Note: the PDK is modified. The flow below ran on ASAP7 with modified .lib files, in which the cells' delays, pin capacitances and power were randomly rescaled. The results are therefore not those of the original ASAP7. The other PDK files (.lef, .gds, wire RC) are unchanged.

<file path="src/rtl/seq_addsub_n.sv">
// -----------------------------------------------------------------------------
// seq_addsub_n
//
// Digit-serial adder/subtractor. An operation is started by load, then
// processes DIGIT bits per clock, LSB slice first, and completes
// N = WIDTH/DIGIT cycles after the load edge.
//
// Optional feature macro: SEQ_ADDSUB_OVF_EN
//   defined   -> ovf reports two's-complement signed overflow
//   undefined -> ovf is tied to 0 and no overflow logic is built
//   The port list is the same in both builds.
//
// Ports
//   clk   in   rising-edge clock
//   rst   in   asynchronous active-low reset
//   load  in   start request, sampled on the rising edge
//   mode  in   0 = A+B+cin, 1 = A-B-cin (cin is borrow-in)
//   A, B  in   WIDTH-bit operands, captured on an accepted load
//   cin   in   carry-in / borrow-in, captured on an accepted load
//   S     out  WIDTH-bit result, stable from done until the next accepted load
//   cout  out  carry out of the MSB (subtract: 1 = no borrow)
//   ovf   out  signed overflow of the completed operation
//   busy  out  high while an operation is in progress
//   done  out  one-cycle pulse when S/cout/ovf are final
//
// Handshake: load is a level request with no ready. It is accepted on any
// rising edge where the block is not running (IDLE or DONE); while running
// it is ignored. done pulses for exactly one cycle per accepted load.
// All outputs come straight from registers.
// -----------------------------------------------------------------------------
module seq_addsub_n #(
  parameter int WIDTH = 8,
  parameter int DIGIT = 1
) (
  input  logic             clk,
  input  logic             rst,
  input  logic             load,
  input  logic             mode,
  input  logic [WIDTH-1:0] A,
  input  logic [WIDTH-1:0] B,
  input  logic             cin,
  output logic [WIDTH-1:0] S,
  output logic             cout,
  output logic             ovf,
  output logic             busy,
  output logic             done
);

  localparam int N     = WIDTH / DIGIT;
  localparam int CNT_W = (N > 1) ? $clog2(N) : 1;
  localparam logic [CNT_W-1:0] LAST = CNT_W'(N - 1);

  typedef enum logic [1:0] {
    ST_IDLE = 2'd0,
    ST_RUN  = 2'd1,
    ST_DONE = 2'd2
  } state_e;

  // state_q is the observable FSM state for checkers
  state_e             state_q;
  logic [WIDTH-1:0]   a_q;
  logic [WIDTH-1:0]   b_q;
  logic               carry_q;
  logic [CNT_W-1:0]   cnt_q;
  logic [WIDTH-1:0]   s_q;
  logic               cout_q;
  logic               busy_q;
  logic               done_q;

  // Current slice selected by the slice counter; operands are never shifted,
  // so a_q/b_q keep the captured values for the whole operation.
  logic [DIGIT-1:0]   a_sl;
  logic [DIGIT-1:0]   b_sl;
  logic [DIGIT-1:0]   sum_d;
  logic               carry_d;

  assign a_sl = a_q[int'(cnt_q) * DIGIT +: DIGIT];
  assign b_sl = b_q[int'(cnt_q) * DIGIT +: DIGIT];
  assign {carry_d, sum_d} = {1'b0, a_sl} + {1'b0, b_sl} + {{DIGIT{1'b0}}, carry_q};

`ifdef SEQ_ADDSUB_OVF_EN
  logic ovf_q;
  logic msb_carry_in;
  // Carry into the top bit of the slice recovered from the sum bit itself.
  assign msb_carry_in = a_sl[DIGIT-1] ^ b_sl[DIGIT-1] ^ sum_d[DIGIT-1];
`endif

  always_ff @(posedge clk or negedge rst) begin
    if (!rst) begin
      state_q <= ST_IDLE;
      a_q     <= '0;
      b_q     <= '0;
      carry_q <= 1'b0;
      cnt_q   <= '0;
      s_q     <= '0;
      cout_q  <= 1'b0;
      busy_q  <= 1'b0;
      done_q  <= 1'b0;
`ifdef SEQ_ADDSUB_OVF_EN
      ovf_q   <= 1'b0;
`endif
    end else begin
      done_q <= 1'b0;
      if (state_q == ST_RUN) begin
        s_q[int'(cnt_q) * DIGIT +: DIGIT] <= sum_d;
        carry_q <= carry_d;
        if (cnt_q == LAST) begin
          state_q <= ST_DONE;
          busy_q  <= 1'b0;
          done_q  <= 1'b1;
          cnt_q   <= '0;
          cout_q  <= carry_d;
`ifdef SEQ_ADDSUB_OVF_EN
          ovf_q   <= msb_carry_in ^ carry_d;
`endif
        end else begin
          cnt_q <= cnt_q + CNT_W'(1);
        end
      end else if (load) begin
        // Subtract is A + ~B + ~cin, so borrow-in becomes an inverted carry-in.
        state_q <= ST_RUN;
        busy_q  <= 1'b1;
        a_q     <= A;
        b_q     <= mode ? ~B : B;
        carry_q <= mode ? ~cin : cin;
        cnt_q   <= '0;
      end else begin
        state_q <= ST_IDLE;
      end
    end
  end

  assign S    = s_q;
  assign cout = cout_q;
  assign busy = busy_q;
  assign done = done_q;
`ifdef SEQ_ADDSUB_OVF_EN
  assign ovf  = ovf_q;
`else
  assign ovf  = 1'b0;
`endif

endmodule

</file>
<file path="config.mk">
export PLATFORM = asap7
export DESIGN_NAME = seq_addsub_n
export DESIGN_NICKNAME = d
export VERILOG_FILES = /design/src/rtl/seq_addsub_n.sv
export SDC_FILE = /design/constraint.sdc
export NUM_CORES = 1
export LEC_CHECK = 0
export ABC_AREA = 1
export BUFFER_PORTS_ARGS = -buffer_cell BUFx2_ASAP7_75t_R
export CAP_MARGIN = 0
export CORE_ASPECT_RATIO = 0.6
export CORE_MARGIN = 1
export CORE_UTILIZATION = 59
export CORNER = TC
export CTS_BUF_LIST = BUFx4_ASAP7_75t_R BUFx8_ASAP7_75t_R
export DETAILED_ROUTE_END_ITERATION = 7
export PLACE_DENSITY_LB_ADDON = 0.1
export SYNTH_ARGS = -nofsm -noshare
export SYNTH_HDL_FRONTEND = slang
export SYNTH_SLANG_ARGS = --single-unit
export TC_NLDM_LIB_FILES = /design/modified/asap7sc7p5t_AO_RVT_TT_nldm_211120.lib /design/modified/asap7sc7p5t_INVBUF_RVT_TT_nldm_220122.lib /design/modified/asap7sc7p5t_OA_RVT_TT_nldm_211120.lib /design/modified/asap7sc7p5t_SIMPLE_RVT_TT_nldm_211120.lib /design/modified/asap7sc7p5t_SEQ_RVT_TT_nldm_220123.lib
</file>
<file path="constraint.sdc">
# times in ps, capacitances in fF
create_clock -name clk -period 460 [get_ports clk]
set_input_delay 23 -clock clk [delete_from_list [all_inputs] [get_ports clk]]
set_output_delay 23 -clock clk [all_outputs]
set_load 2 [all_outputs]
</file>
<file path="asap7_excerpts/config.mk">
# Some lines of asap7/config.mk
# The design's config.mk overrides what is set with ?=.
export DONT_USE_CELLS          = *x1p*_ASAP7* *xp*_ASAP7*
export DONT_USE_CELLS          += SDF* ICG*
export PLACE_DENSITY ?= 0.60
export MIN_ROUTING_LAYER       ?= M2
export MIN_CLK_ROUTING_LAYER   ?= M4
export MAX_ROUTING_LAYER       ?= M7
</file>
<file path="asap7_excerpts/tech.lef">
# Some lines of asap7/lef/asap7_tech_1x_201209.lef
LAYER M2
  TYPE ROUTING ;
  DIRECTION HORIZONTAL ;
  WIDTH 0.018 ;
  PITCH 0.045 0.036 ;
END M2
LAYER M3
  TYPE ROUTING ;
  DIRECTION VERTICAL ;
  PITCH 0.036 ;
  WIDTH 0.018 ;
END M3
LAYER M4
  TYPE ROUTING ;
  DIRECTION HORIZONTAL ;
  PITCH 0.048 ;
  WIDTH 0.024 ;
END M4
LAYER M5
  TYPE ROUTING ;
  DIRECTION VERTICAL ;
  PITCH 0.048 ;
  WIDTH 0.024 ;
END M5
LAYER M6
  TYPE ROUTING ;
  DIRECTION HORIZONTAL ;
  PITCH 0.064 ;
  WIDTH 0.032 ;
END M6
LAYER M7
  TYPE ROUTING ;
  DIRECTION VERTICAL ;
  PITCH 0.064 ;
  WIDTH 0.032 ;
  TYPE ROUTING ;
  DIRECTION VERTICAL ;
END M7
# Some lines of asap7/lef/asap7sc7p5t_28_R_1x_220121a.lef
SITE asap7sc7p5t
  CLASS CORE ;
  SIZE 0.054 BY 0.270 ;
END asap7sc7p5t
</file>
<file path="asap7_excerpts/setRC.tcl">
# Some lines of asap7/setRC.tcl
# Resistance in kohm and capacitance in fF, per um of wire. Final timing uses extracted values instead.
set_layer_rc -layer M2 -resistance 4.62311E-02 -capacitance 1.84542E-01
set_layer_rc -layer M3 -resistance 3.63251E-02 -capacitance 1.53955E-01
set_layer_rc -layer M4 -resistance 2.03083E-02 -capacitance 1.89434E-01
set_layer_rc -layer M5 -resistance 1.93005E-02 -capacitance 1.71593E-01
set_layer_rc -layer M6 -resistance 1.18619E-02 -capacitance 1.76146E-01
set_layer_rc -layer M7 -resistance 1.25311E-02 -capacitance 1.47030E-01
set_wire_rc -signal -resistance 3.23151E-02 -capacitance 1.73323E-01
set_wire_rc -clock -resistance 5.13971E-02 -capacitance 1.44549E-01
</file>
<file path="asap7_excerpts/modified/cells.lib">
/* Modified .lib (not the original ASAP7 values) */
/* Excerpt of the modified library that the flow read. Cells: for some kinds of gate, the type with
   the most instances after synthesis. It also covers part of the worst setup path after layout.
   Delay tables are given for some arcs of that path, cut to the rows and columns near its slews and
   loads. Of an arc's conditions, only those that set its delay on the path are kept. The other
   tables are samples, cut to their first index points. All files have the units and conditions of
   the first. Everything else is left out. */
/* /design/modified/asap7sc7p5t_AO_RVT_TT_nldm_211120.lib (modified) */
library (asap7sc7p5t_AO_RVT_TT_nldm_211120) {
  delay_model : table_lookup;
  capacitive_load_unit (1,ff);
  leakage_power_unit : "1pW";
  time_unit : "1ps";
  voltage_unit : "1V";
  nom_voltage : 0.7;
  lu_table_template (delay_template_7x7_x1) {
    variable_1 : input_net_transition;
    variable_2 : total_output_net_capacitance;
  }
  cell (AO21x1_ASAP7_75t_R) {
    area : 0.08748;
    leakage_power () {
      value : 82.5064;
    }
    pin (Y) {
      direction : output;
      function : "(A1 * A2) + (B)";
      max_capacitance : 46.08;
      timing () {
        related_pin : "A1";
        timing_sense : positive_unate;
        timing_type : combinational;
        cell_rise (delay_template_7x7_x1) {
          index_1 ("5, 10");
          index_2 ("0.72, 1.44, 2.88");
          values ( \
            "20.0259, 23.9565, 31.0987", \
            "21.3566, 25.2852, 32.421" \
          );
        }
      }
    }
    pin (A1) {
      direction : input;
      capacitance : 0.639429;
      rise_capacitance : 0.639429;
      fall_capacitance : 0.629601;
    }
    pin (A2) {
      direction : input;
      capacitance : 0.655523;
      rise_capacitance : 0.655523;
      fall_capacitance : 0.655051;
    }
    pin (B) {
      direction : input;
      capacitance : 0.656348;
      rise_capacitance : 0.649186;
      fall_capacitance : 0.656348;
    }
  }
}
/* /design/modified/asap7sc7p5t_INVBUF_RVT_TT_nldm_220122.lib (modified) */
library (asap7sc7p5t_INVBUF_RVT_TT_nldm_211120) {
  lu_table_template (delay_template_7x7_x1) {
    variable_1 : input_net_transition;
    variable_2 : total_output_net_capacitance;
  }
  cell (BUFx2_ASAP7_75t_R) {
    area : 0.0729;
    leakage_power () {
      value : 106.412;
    }
    pin (Y) {
      direction : output;
      function : "A";
      max_capacitance : 92.16;
    }
    pin (A) {
      direction : input;
      capacitance : 0.609078;
      rise_capacitance : 0.609078;
      fall_capacitance : 0.609022;
    }
  }
  cell (BUFx3_ASAP7_75t_R) {
    area : 0.08748;
    pin (Y) {
      direction : output;
      function : "A";
      max_capacitance : 92.16;
      timing () {
        related_pin : "A";
        timing_sense : positive_unate;
        timing_type : combinational;
        cell_fall (delay_template_7x7_x1) {
          index_1 ("20, 40");
          index_2 ("5.76, 11.52, 23.04");
          values ( \
            "36.9241, 45.5085, 62.2536", \
            "45.4316, 54.2722, 70.8594" \
          );
        }
      }
    }
    pin (A) {
      direction : input;
      capacitance : 0.717733;
      rise_capacitance : 0.717733;
      fall_capacitance : 0.717705;
    }
  }
  cell (INVx1_ASAP7_75t_R) {
    area : 0.04374;
    leakage_power () {
      value : 25.0678;
    }
    pin (Y) {
      direction : output;
      function : "!A";
      max_capacitance : 46.08;
    }
    pin (A) {
      direction : input;
      capacitance : 0.582732;
      rise_capacitance : 0.582732;
      fall_capacitance : 0.582468;
    }
  }
  cell (INVx2_ASAP7_75t_R) {
    area : 0.05832;
    pin (Y) {
      direction : output;
      function : "!A";
      max_capacitance : 92.16;
      timing () {
        related_pin : "A";
        timing_sense : negative_unate;
        timing_type : combinational;
        cell_rise (delay_template_7x7_x1) {
          index_1 ("40, 80, 160");
          index_2 ("5.76, 11.52");
          values ( \
            "38.3795, 54.6483", \
            "52.5784, 74.3392", \
            "72.1229, 102.233" \
          );
        }
      }
    }
    pin (A) {
      direction : input;
      capacitance : 1.12124;
      rise_capacitance : 1.12124;
      fall_capacitance : 1.12011;
    }
  }
}
/* /design/modified/asap7sc7p5t_OA_RVT_TT_nldm_211120.lib (modified) */
library (asap7sc7p5t_OA_RVT_TT_nldm_211120) {
  lu_table_template (delay_template_7x7_x1) {
    variable_1 : input_net_transition;
    variable_2 : total_output_net_capacitance;
  }
  power_lut_template (power_template_7x7_x1) {
    variable_1 : input_transition_time;
    variable_2 : total_output_net_capacitance;
  }
  cell (OAI21x1_ASAP7_75t_R) {
    area : 0.11664;
    leakage_power () {
      value : 117.671;
    }
    pin (Y) {
      direction : output;
      function : "(!A1 * !A2) + (!B)";
      max_capacitance : 46.08;
      timing () {
        related_pin : "B";
        timing_sense : negative_unate;
        timing_type : combinational;
        when : "(!A1 * A2)";
        cell_fall (delay_template_7x7_x1) {
          index_1 ("10, 20, 40");
          index_2 ("1.44, 2.88, 5.76");
          values ( \
            "11.526, 15.6187, 23.6913", \
            "14.5561, 18.7918, 26.7386", \
            "18.8602, 24.3106, 33.353" \
          );
        }
      }
      internal_power () {
        related_pin : "B";
        when : "(!A1 * A2)";
        rise_power (power_template_7x7_x1) {
          index_1 ("5, 10");
          index_2 ("0.72, 1.44");
          values ( \
            "0.329816, 0.333358", \
            "0.320209, 0.326624" \
          );
        }
      }
    }
    pin (A1) {
      direction : input;
      capacitance : 1.12352;
      rise_capacitance : 1.12352;
      fall_capacitance : 1.10802;
    }
    pin (A2) {
      direction : input;
      capacitance : 0.962022;
      rise_capacitance : 0.962022;
      fall_capacitance : 0.961946;
    }
    pin (B) {
      direction : input;
      capacitance : 1.2632;
      rise_capacitance : 1.26104;
      fall_capacitance : 1.2632;
    }
  }
}
/* /design/modified/asap7sc7p5t_SIMPLE_RVT_TT_nldm_211120.lib (modified) */
library (asap7sc7p5t_SIMPLE_RVT_TT_nldm_211120) {
  lu_table_template (delay_template_7x7_x1) {
    variable_1 : input_net_transition;
    variable_2 : total_output_net_capacitance;
  }
  power_lut_template (power_template_7x7_x1) {
    variable_1 : input_transition_time;
    variable_2 : total_output_net_capacitance;
  }
  cell (AND2x2_ASAP7_75t_R) {
    area : 0.08748;
    leakage_power () {
      value : 76.3909;
    }
    pin (Y) {
      direction : output;
      function : "(A * B)";
      max_capacitance : 92.16;
      timing () {
        related_pin : "A";
        timing_sense : positive_unate;
        timing_type : combinational;
        cell_rise (delay_template_7x7_x1) {
          index_1 ("5, 10, 20");
          index_2 ("1.44, 2.88");
          values ( \
            "27.0778, 32.0709", \
            "28.7657, 33.7438", \
            "31.9826, 36.9521" \
          );
        }
      }
    }
    pin (A) {
      direction : input;
      capacitance : 0.502659;
      rise_capacitance : 0.502659;
      fall_capacitance : 0.488907;
    }
    pin (B) {
      direction : input;
      capacitance : 0.547375;
      rise_capacitance : 0.547066;
      fall_capacitance : 0.547375;
    }
  }
  cell (FAx1_ASAP7_75t_R) {
    area : 0.20412;
    leakage_power () {
      value : 144.289;
    }
    pin (CON) {
      direction : output;
      function : "(!A * !B) + (!A * !CI) + (!B * !CI)";
      max_capacitance : 46.08;
      timing () {
        related_pin : "A";
        timing_sense : negative_unate;
        timing_type : combinational;
        when : "(B * !CI)";
        cell_rise (delay_template_7x7_x1) {
          index_1 ("5, 10, 20");
          index_2 ("1.44, 2.88, 5.76");
          values ( \
            "24.6262, 35.7362, 57.8478", \
            "26.2656, 37.3619, 59.5135", \
            "29.0965, 40.237, 62.4098" \
          );
        }
      }
    }
    pin (SN) {
      direction : output;
      function : "(A * B * !CI) + (A * !B * CI) + (!A * B * CI) + (!A * !B * !CI)";
      max_capacitance : 46.08;
    }
    pin (A) {
      direction : input;
      capacitance : 1.58946;
      rise_capacitance : 1.58626;
      fall_capacitance : 1.58946;
    }
    pin (B) {
      direction : input;
      capacitance : 1.73714;
      rise_capacitance : 1.7364;
      fall_capacitance : 1.73714;
    }
    pin (CI) {
      direction : input;
      capacitance : 1.30018;
      rise_capacitance : 1.2983;
      fall_capacitance : 1.30018;
    }
  }
  cell (NAND2x1_ASAP7_75t_R) {
    area : 0.08748;
    leakage_power () {
      value : 63.8648;
    }
    pin (Y) {
      direction : output;
      function : "(!A) + (!B)";
      max_capacitance : 46.08;
      timing () {
        related_pin : "A";
        timing_sense : negative_unate;
        timing_type : combinational;
        cell_rise (delay_template_7x7_x1) {
          index_1 ("5, 10");
          index_2 ("0.72, 1.44, 2.88");
          values ( \
            "13.2827, 17.0769, 24.4772", \
            "15.4784, 19.3971, 26.7727" \
          );
        }
      }
      internal_power () {
        related_pin : "B";
        rise_power (power_template_7x7_x1) {
          index_1 ("5, 10");
          index_2 ("0.72, 1.44, 2.88");
          values ( \
            "0.172567, 0.179431, 0.184991", \
            "0.165778, 0.171156, 0.177377" \
          );
        }
      }
    }
    pin (A) {
      direction : input;
      capacitance : 1.109;
      rise_capacitance : 1.109;
      fall_capacitance : 1.06845;
    }
    pin (B) {
      direction : input;
      capacitance : 1.10917;
      rise_capacitance : 1.1075;
      fall_capacitance : 1.10917;
    }
  }
  cell (NOR2x1_ASAP7_75t_R) {
    area : 0.08748;
    leakage_power () {
      value : 64.8296;
    }
    pin (Y) {
      direction : output;
      function : "(!A * !B)";
      max_capacitance : 46.08;
      timing () {
        related_pin : "B";
        timing_sense : negative_unate;
        timing_type : combinational;
        cell_fall (delay_template_7x7_x1) {
          index_1 ("20, 40, 80, 160");
          index_2 ("0.72, 1.44");
          values ( \
            "16.1213, 20.4711", \
            "21.0841, 27.0127", \
            "27.86, 35.8255", \
            "37.2258, 48.0949" \
          );
        }
      }
    }
    pin (A) {
      direction : input;
      capacitance : 0.901224;
      rise_capacitance : 0.867369;
      fall_capacitance : 0.901224;
    }
    pin (B) {
      direction : input;
      capacitance : 0.915462;
      rise_capacitance : 0.915462;
      fall_capacitance : 0.913239;
    }
  }
  cell (OR3x1_ASAP7_75t_R) {
    area : 0.08748;
    leakage_power () {
      value : 77.0535;
    }
    pin (Y) {
      direction : output;
      function : "(A) + (B) + (C)";
      max_capacitance : 46.08;
      timing () {
        related_pin : "A";
        timing_sense : positive_unate;
        timing_type : combinational;
        cell_rise (delay_template_7x7_x1) {
          index_1 ("5, 10");
          index_2 ("0.72, 1.44, 2.88");
          values ( \
            "17.4292, 21.4382, 29.0567", \
            "19.6243, 23.6257, 31.2563" \
          );
        }
      }
    }
    pin (A) {
      direction : input;
      capacitance : 0.502783;
      rise_capacitance : 0.502783;
      fall_capacitance : 0.501;
    }
    pin (B) {
      direction : input;
      capacitance : 0.470103;
      rise_capacitance : 0.460482;
      fall_capacitance : 0.470103;
    }
    pin (C) {
      direction : input;
      capacitance : 0.470346;
      rise_capacitance : 0.459827;
      fall_capacitance : 0.470346;
    }
  }
  cell (TIEHIx1_ASAP7_75t_R) {
    area : 0.04374;
    leakage_power () {
      value : 0.727771;
    }
    pin (H) {
      direction : output;
      function : "1";
    }
  }
  cell (XOR2x2_ASAP7_75t_R) {
    area : 0.16038;
    leakage_power () {
      value : 119.647;
    }
    pin (Y) {
      direction : output;
      function : "(A * !B) + (!A * B)";
      max_capacitance : 92.16;
      timing () {
        related_pin : "A";
        timing_sense : positive_unate;
        timing_type : combinational;
        when : "!B";
        cell_rise (delay_template_7x7_x1) {
          index_1 ("5, 10");
          index_2 ("1.44, 2.88, 5.76");
          values ( \
            "38.7475, 45.3189, 56.5812", \
            "40.7766, 47.3435, 58.6057" \
          );
        }
      }
    }
    pin (A) {
      direction : input;
      capacitance : 0.95767;
      rise_capacitance : 0.872713;
      fall_capacitance : 0.95767;
    }
    pin (B) {
      direction : input;
      capacitance : 1.01091;
      rise_capacitance : 1.01091;
      fall_capacitance : 1.00291;
    }
  }
}
/* /design/modified/asap7sc7p5t_SEQ_RVT_TT_nldm_220123.lib (modified) */
library (asap7sc7p5t_SEQ_RVT_TT_nldm_220123) {
  lu_table_template (delay_template_7x7) {
    variable_1 : input_net_transition;
    variable_2 : total_output_net_capacitance;
  }
  power_lut_template (passive_power_template_7x1) {
    variable_1 : input_transition_time;
  }
  cell (DFFASRHQNx1_ASAP7_75t_R) {
    area : 0.37908;
    leakage_power () {
      value : 164.476;
    }
    pin (QN) {
      direction : output;
      function : "IQN";
      max_capacitance : 46.08;
      timing () {
        related_pin : "CLK";
        timing_sense : non_unate;
        timing_type : rising_edge;
        cell_fall (delay_template_7x7) {
          index_1 ("20, 40");
          index_2 ("1.44, 2.88, 5.76");
          values ( \
            "104.308, 119.305, 141.467", \
            "113.655, 128.657, 150.826" \
          );
        }
      }
    }
    pin (CLK) {
      direction : input;
      capacitance : 0.513818;
      rise_capacitance : 0.513818;
      fall_capacitance : 0.511817;
      internal_power () {
        when : "(!D * !RESETN * !SETN * !QN)";
        rise_power (passive_power_template_7x1) {
          index_1 ("5, 10, 20");
          values ( \
            "0.221622, 0.21921, 0.215159" \
          );
        }
      }
    }
    pin (D) {
      direction : input;
      capacitance : 0.623464;
      rise_capacitance : 0.623464;
      fall_capacitance : 0.620218;
    }
    pin (RESETN) {
      direction : input;
      capacitance : 0.821167;
      rise_capacitance : 0.821167;
      fall_capacitance : 0.81843;
    }
    pin (SETN) {
      direction : input;
      capacitance : 1.19819;
      rise_capacitance : 1.19574;
      fall_capacitance : 1.19819;
    }
    ff (IQN,IQNN) {
      clear : "!SETN";
      clocked_on : "CLK";
      next_state : "!D";
      preset : "!RESETN";
    }
  }
}
</file>
# results with the modified .lib
Cells and area after synthesis, for the excerpt's cell types.
Cells by type: OAI21x1 (count 35, area 4.082 um^2); DFFASRHQNx1 (count 33, area 12.510 um^2); INVx1 (count 24, area 1.050 um^2); NAND2x1 (count 22, area 1.925 um^2); NOR2x1 (count 14, area 1.225 um^2); OR3x1 (count 8, area 0.700 um^2); AO21x1 (count 7, area 0.612 um^2); XOR2x2 (count 6, area 0.962 um^2); BUFx2 (count 4, area 0.292 um^2); BUFx3 (count 3, area 0.262 um^2); INVx2 (count 2, area 0.117 um^2); FAx1 (count 1, area 0.204 um^2); AND2x2 (count 1, area 0.087 um^2); TIEHIx1 (count 1, area 0.044 um^2); types not in the excerpt (12) (count 35, area 4.068 um^2); total (count 196, area 28.139 um^2).

Cell delays on the worst setup path of the routed design. With extracted wires. A load is pins plus wire; the timer also models wire resistance, so a delay can differ from the table's value at that load.

Kind: flip-flop to flip-flop. Clock arrival at the launching flip-flop: 73.3 ps.

Arc by arc: DFFASRHQNx1 (pins CLK to QN, transitions rise to fall, wire delay to the input 0.0 ps, input transition 26.3 ps, output load 3.32 fF, arc delay 125.5 ps); INVx2 (pins A to Y, transitions fall to rise, wire delay to the input 0.2 ps, input transition 68.6 ps, output load 8.44 fF, arc delay 57.5 ps); NOR2x1 (pins B to Y, transitions rise to fall, wire delay to the input 1.3 ps, input transition 74.1 ps, output load 1.21 fF, arc delay 32.0 ps); OAI21x1 (pins A2 to Y, transitions fall to rise, wire delay to the input 0.2 ps, input transition 33.9 ps, output load 0.82 fF, arc delay 16.6 ps); INVx1 (pins A to Y, transitions rise to fall, wire delay to the input 0.1 ps, input transition 19.3 ps, output load 1.04 fF, arc delay 15.7 ps); OAI21x1 (pins A2 to Y, transitions fall to rise, wire delay to the input 0.1 ps, input transition 16.6 ps, output load 1.32 fF, arc delay 15.3 ps); OAI21x1 (pins B to Y, transitions rise to fall, wire delay to the input 0.1 ps, input transition 21.2 ps, output load 1.71 fF, arc delay 15.6 ps); FAx1 (pins A to CON, transitions fall to rise, wire delay to the input 0.1 ps, input transition 17.7 ps, output load 2.98 fF, arc delay 40.1 ps); FAx1 (pins CON to SN, transitions rise to fall, wire delay to the input 0.0 ps, input transition 70.3 ps, output load 0.78 fF, arc delay 22.5 ps); BUFx3 (pins A to Y, transitions fall to fall, wire delay to the input 0.1 ps, input transition 27.7 ps, output load 10.43 fF, arc delay 45.8 ps); OAI21x1 (pins A1 to Y, transitions fall to rise, wire delay to the input 2.6 ps, input transition 40.8 ps, output load 0.92 fF, arc delay 20.1 ps).

Arrival time: 484.8 ps. Required time: 504.8 ps. Setup slack: 20.0 ps.

# results with the modified .lib
==> results.sh <==
export IMPL_cts_max_level=2
export IMPL_path_max_fanout=8
export IMPL_grt_pass1_wl_um=808
export IMPL_grt_start_max_net_pins=34
export IMPL_drt_pass1_iterations=4
export IMPL_worst_r2r_cell_count=9
export IMPL_area_delta_synth_final_pct=26.69
export IMPL_drt_iter0_markers=34
export IMPL_hold_viol_final=1
export IMPL_postRouteAntennaNets=0
export IMPL_crit_chain="INVx2 > NOR2x1 > OAI21x1 > INVx1 > OAI21x1 > OAI21x1 > FAx1 > BUFx3 > OAI21x1"
export IMPL_post_route_period_util_pct=95.66
export IMPL_worst_clock_skew_ps=4.626
export IMPL_final_cell_mix="BUFx2 (54), OAI21x1 (35), DFFASRHQNx1 (33), TIEHIx1 (33), INVx1 (27)"
export IMPL_worst_endpoint_arrival_ps=485
export IMPL_maxCapViolations=0
export IMPL_synth_seq_cells=33
export IMPL_rsz0062_at_grt="no"
export IMPL_ys_warn_count=1
export IMPL_critPathSlowestCell="DFFASRHQNx1"
export IMPL_drt_wl_total_um=473
export IMPL_slew_headroom_pct=35.28
export IMPL_ir_worst_vdd_mv=6.704
export IMPL_clk_latency_ps=74
export IMPL_worst_pin_slew_ps=207.1
export IMPL_numClockSinks=33
export IMPL_cts_buffers_inserted=5
export IMPL_r2r_slack_ps=20
export IMPL_dp_slack_ps=-93.32
export IMPL_grt_ovfl_total=0
export IMPL_dieArea_um2=80.21
export IMPL_port_buffers=31
export IMPL_ctsResizeCount=0
export IMPL_die_w_um=10.92
export IMPL_m3_length_um=223
export IMPL_clockBufferDepth=2
export IMPL_final_cell_area_um2=35.65
export IMPL_route_m4_wl_um=50
export IMPL_track_usage_pct=7.977
export IMPL_multiInputGateArea_um2=12.74
export IMPL_power_leakage_nw=16.60
export IMPL_crit_path_max_incr_delay_ps=126
export IMPL_cp_common_cell="OAI21x1"
export IMPL_cp_required_ps=505
export IMPL_start_kind="flip-flop"
export IMPL_drc_errors=0
export IMPL_status="finished with violations"
export IMPL_rows=19
export IMPL_max_freq_mhz=2273
export IMPL_r2r_start="cnt_q[0]$_DFFE_PN0P_"
export IMPL_drive_gt1_share_pct=38.64
export IMPL_cts_tree="done"
export IMPL_crit_path_end_kind="flip-flop"
export IMPL_synthDistinctLibCells=26
export IMPL_m2_length_um=187
export IMPL_nets=316
export IMPL_setup_violations=0
export IMPL_routedWlPerCell_um=1.420
export IMPL_grt_pass1_vias=1825
export IMPL_path_clk_slew_ps=28
export IMPL_seq_area_um2=12.51
export IMPL_ys_seq_area_share_pct=44.46
export IMPL_violations="hold timing"
export IMPL_synthCells=196
export IMPL_hold_path_class="input port to async pin"
export IMPL_dpl_instance_area_um2=33.24
export IMPL_syn_avg_cell_area_um2=0.1436
export IMPL_worst_slack_ps=19.98
export IMPL_die_y_um=7.349
export IMPL_initial_utilization_pct=61.94
export IMPL_routabilityCongestion=0.5402
export IMPL_vias_per_cell=5.847
export IMPL_finalCriticalPeriod_ps=440.0
export IMPL_ios=33
export IMPL_dp_final_hpwl_um=367.5
export IMPL_dr_total_vias=1947
export IMPL_diodes=0
export IMPL_critPathKind="flip-flop to flip-flop"
export IMPL_whs_ps=-1.171
export IMPL_powerDensity_mw_per_mm2=13800
export IMPL_cts_root_buf="BUFx4"
export IMPL_final_max_slew_viol_count=0
export IMPL_rr_endpoint="S[5]$_DFFE_PN0P_"
export IMPL_core_um2=45.43
export IMPL_nFillCells=226
export IMPL_final_common_cell="BUFx2"
export IMPL_syn_cell_area_um2=28.14
-- registers in the layout, indices dropped and copies added (netlist names) --
signal,cells
busy,1
cout,1
done,1
a_q,8
b_q,8
state_q,2
cnt_q,3
S,8
carry_q,1
-- stage by stage --
stage	setup TNS, ps	utilization (%)	cells	total power, W
after CTS	0	78.47	333	0.0004930
final	0	78.47	333	0.0004918
after floorplan	0	-	228	0.0003955
after global routing	0	78.47	333	0.0005119
after global placement	-603.6	73.17	301	0.0004353
after detailed placement	-718.1	73.17	301	0.0004386
-- power breakdown --
part / internal, W / total [W] / switching (W) / leakage [nW]
clock network: 0.0000128 / 0.0000412 / 0.0000284 / 0.503
registers: 0.000117 / 0.000141 / 0.0000245 / 3.33
logic: 0.000112 / 0.000309 / 0.000198 / 12.8
total: 0.000241 / 0.000492 / 0.000250 / 16.6
-- cell usage after synthesis --
cell type	number	area [um2]
NAND2x2	2	0.2916
INVx3	1	0.07290
NOR2x2	2	0.2916
INVx8	1	0.1458
BUFx6f	3	0.4374
OR3x1	8	0.6998
XNOR2x2	3	0.4811
FAx1	1	0.2041
NAND2x1	22	1.925
OAI21x1	35	4.082
INVx4	1	0.08748
OA21x2	16	1.633
BUFx4f	3	0.3499
AO21x1	7	0.6124
INVx1	24	1.050
OR2x2	1	0.08748
TIELOx1	1	0.04374
DFFASRHQNx1	33	12.51
AND2x2	1	0.08748
BUFx2	4	0.2916
XOR2x2	6	0.9623
OAI22x1	1	0.1458
NOR2x1	14	1.225
INVx2	2	0.1166
BUFx3	3	0.2624
TIEHIx1	1	0.04374
-- worst max-delay path, delay by kind of cell, from the launching register on --
family,cells,cell delay [ps]
buffers and inverters,3,119
adder cells (fa/ha/maj),1,63
AO/OA/AOI/OAI,4,68
AND/OR/NAND/NOR,1,32
flip-flops,1,126
-- per-layer routing --
layer  track usage (%)  share of wire (%)
M2               18.21                 40
M3               15.69                 47
M4               3.365                 11
M5               1.702                2.7
M6                   0                  0
M7                   0                  0
-- area by class of cell --
type	instances	share of cell area, %
Clock buffer	5	1.431
Clock inverter	3	0.3681
Inverter	29	4.131
Multi-Input combinational cell	119	35.75
Sequential cell	33	35.09
Tap cell	38	3.108
Tie cell	34	4.172
Timing Repair Buffer	72	15.95
-- timing repair --
| item | CTS | global route |
|---|---|---|
| hold buffers | 23 | 0 |
| endpoints found under the setup margin | 8 | 0 |
| setup buffers | 1 | 0 |
| hold endpoints to repair | 46 | 0 |
-- worst max path at each step --
stage	startpoint	endpoint	depth (start not counted)
global placement	cnt_q[0]$_DFFE_PN0P_	S[4]$_DFFE_PN0P_	8
global route	cnt_q[0]$_DFFE_PN0P_	S[6]$_DFFE_PN0P_	9
floorplan	cnt_q[0]$_DFFE_PN0P_	S[0]$_DFFE_PN0P_	11
finish	cnt_q[0]$_DFFE_PN0P_	S[5]$_DFFE_PN0P_	9
CTS	cnt_q[0]$_DFFE_PN0P_	S[6]$_DFFE_PN0P_	9
detailed placement	cnt_q[0]$_DFFE_PN0P_	S[7]$_DFFE_PN0P_	8
-- cells by family (layout without fill, tap and decap cells) --
logic type / count (synthesis) / in the layout / share of synthesized area [%]
other: 2 / 34 / 0.3109
flip-flops: 33 / 33 / 44.46
AND/OR/NAND/NOR: 50 / 50 / 16.37
buffers and inverters: 42 / 109 / 10.00
XOR/XNOR: 9 / 9 / 5.130
AO/OA/AOI/OAI: 59 / 59 / 23.01
adder cells (fa/ha/maj): 1 / 1 / 0.7254
Note: power is estimated with default switching activity, not from simulation.
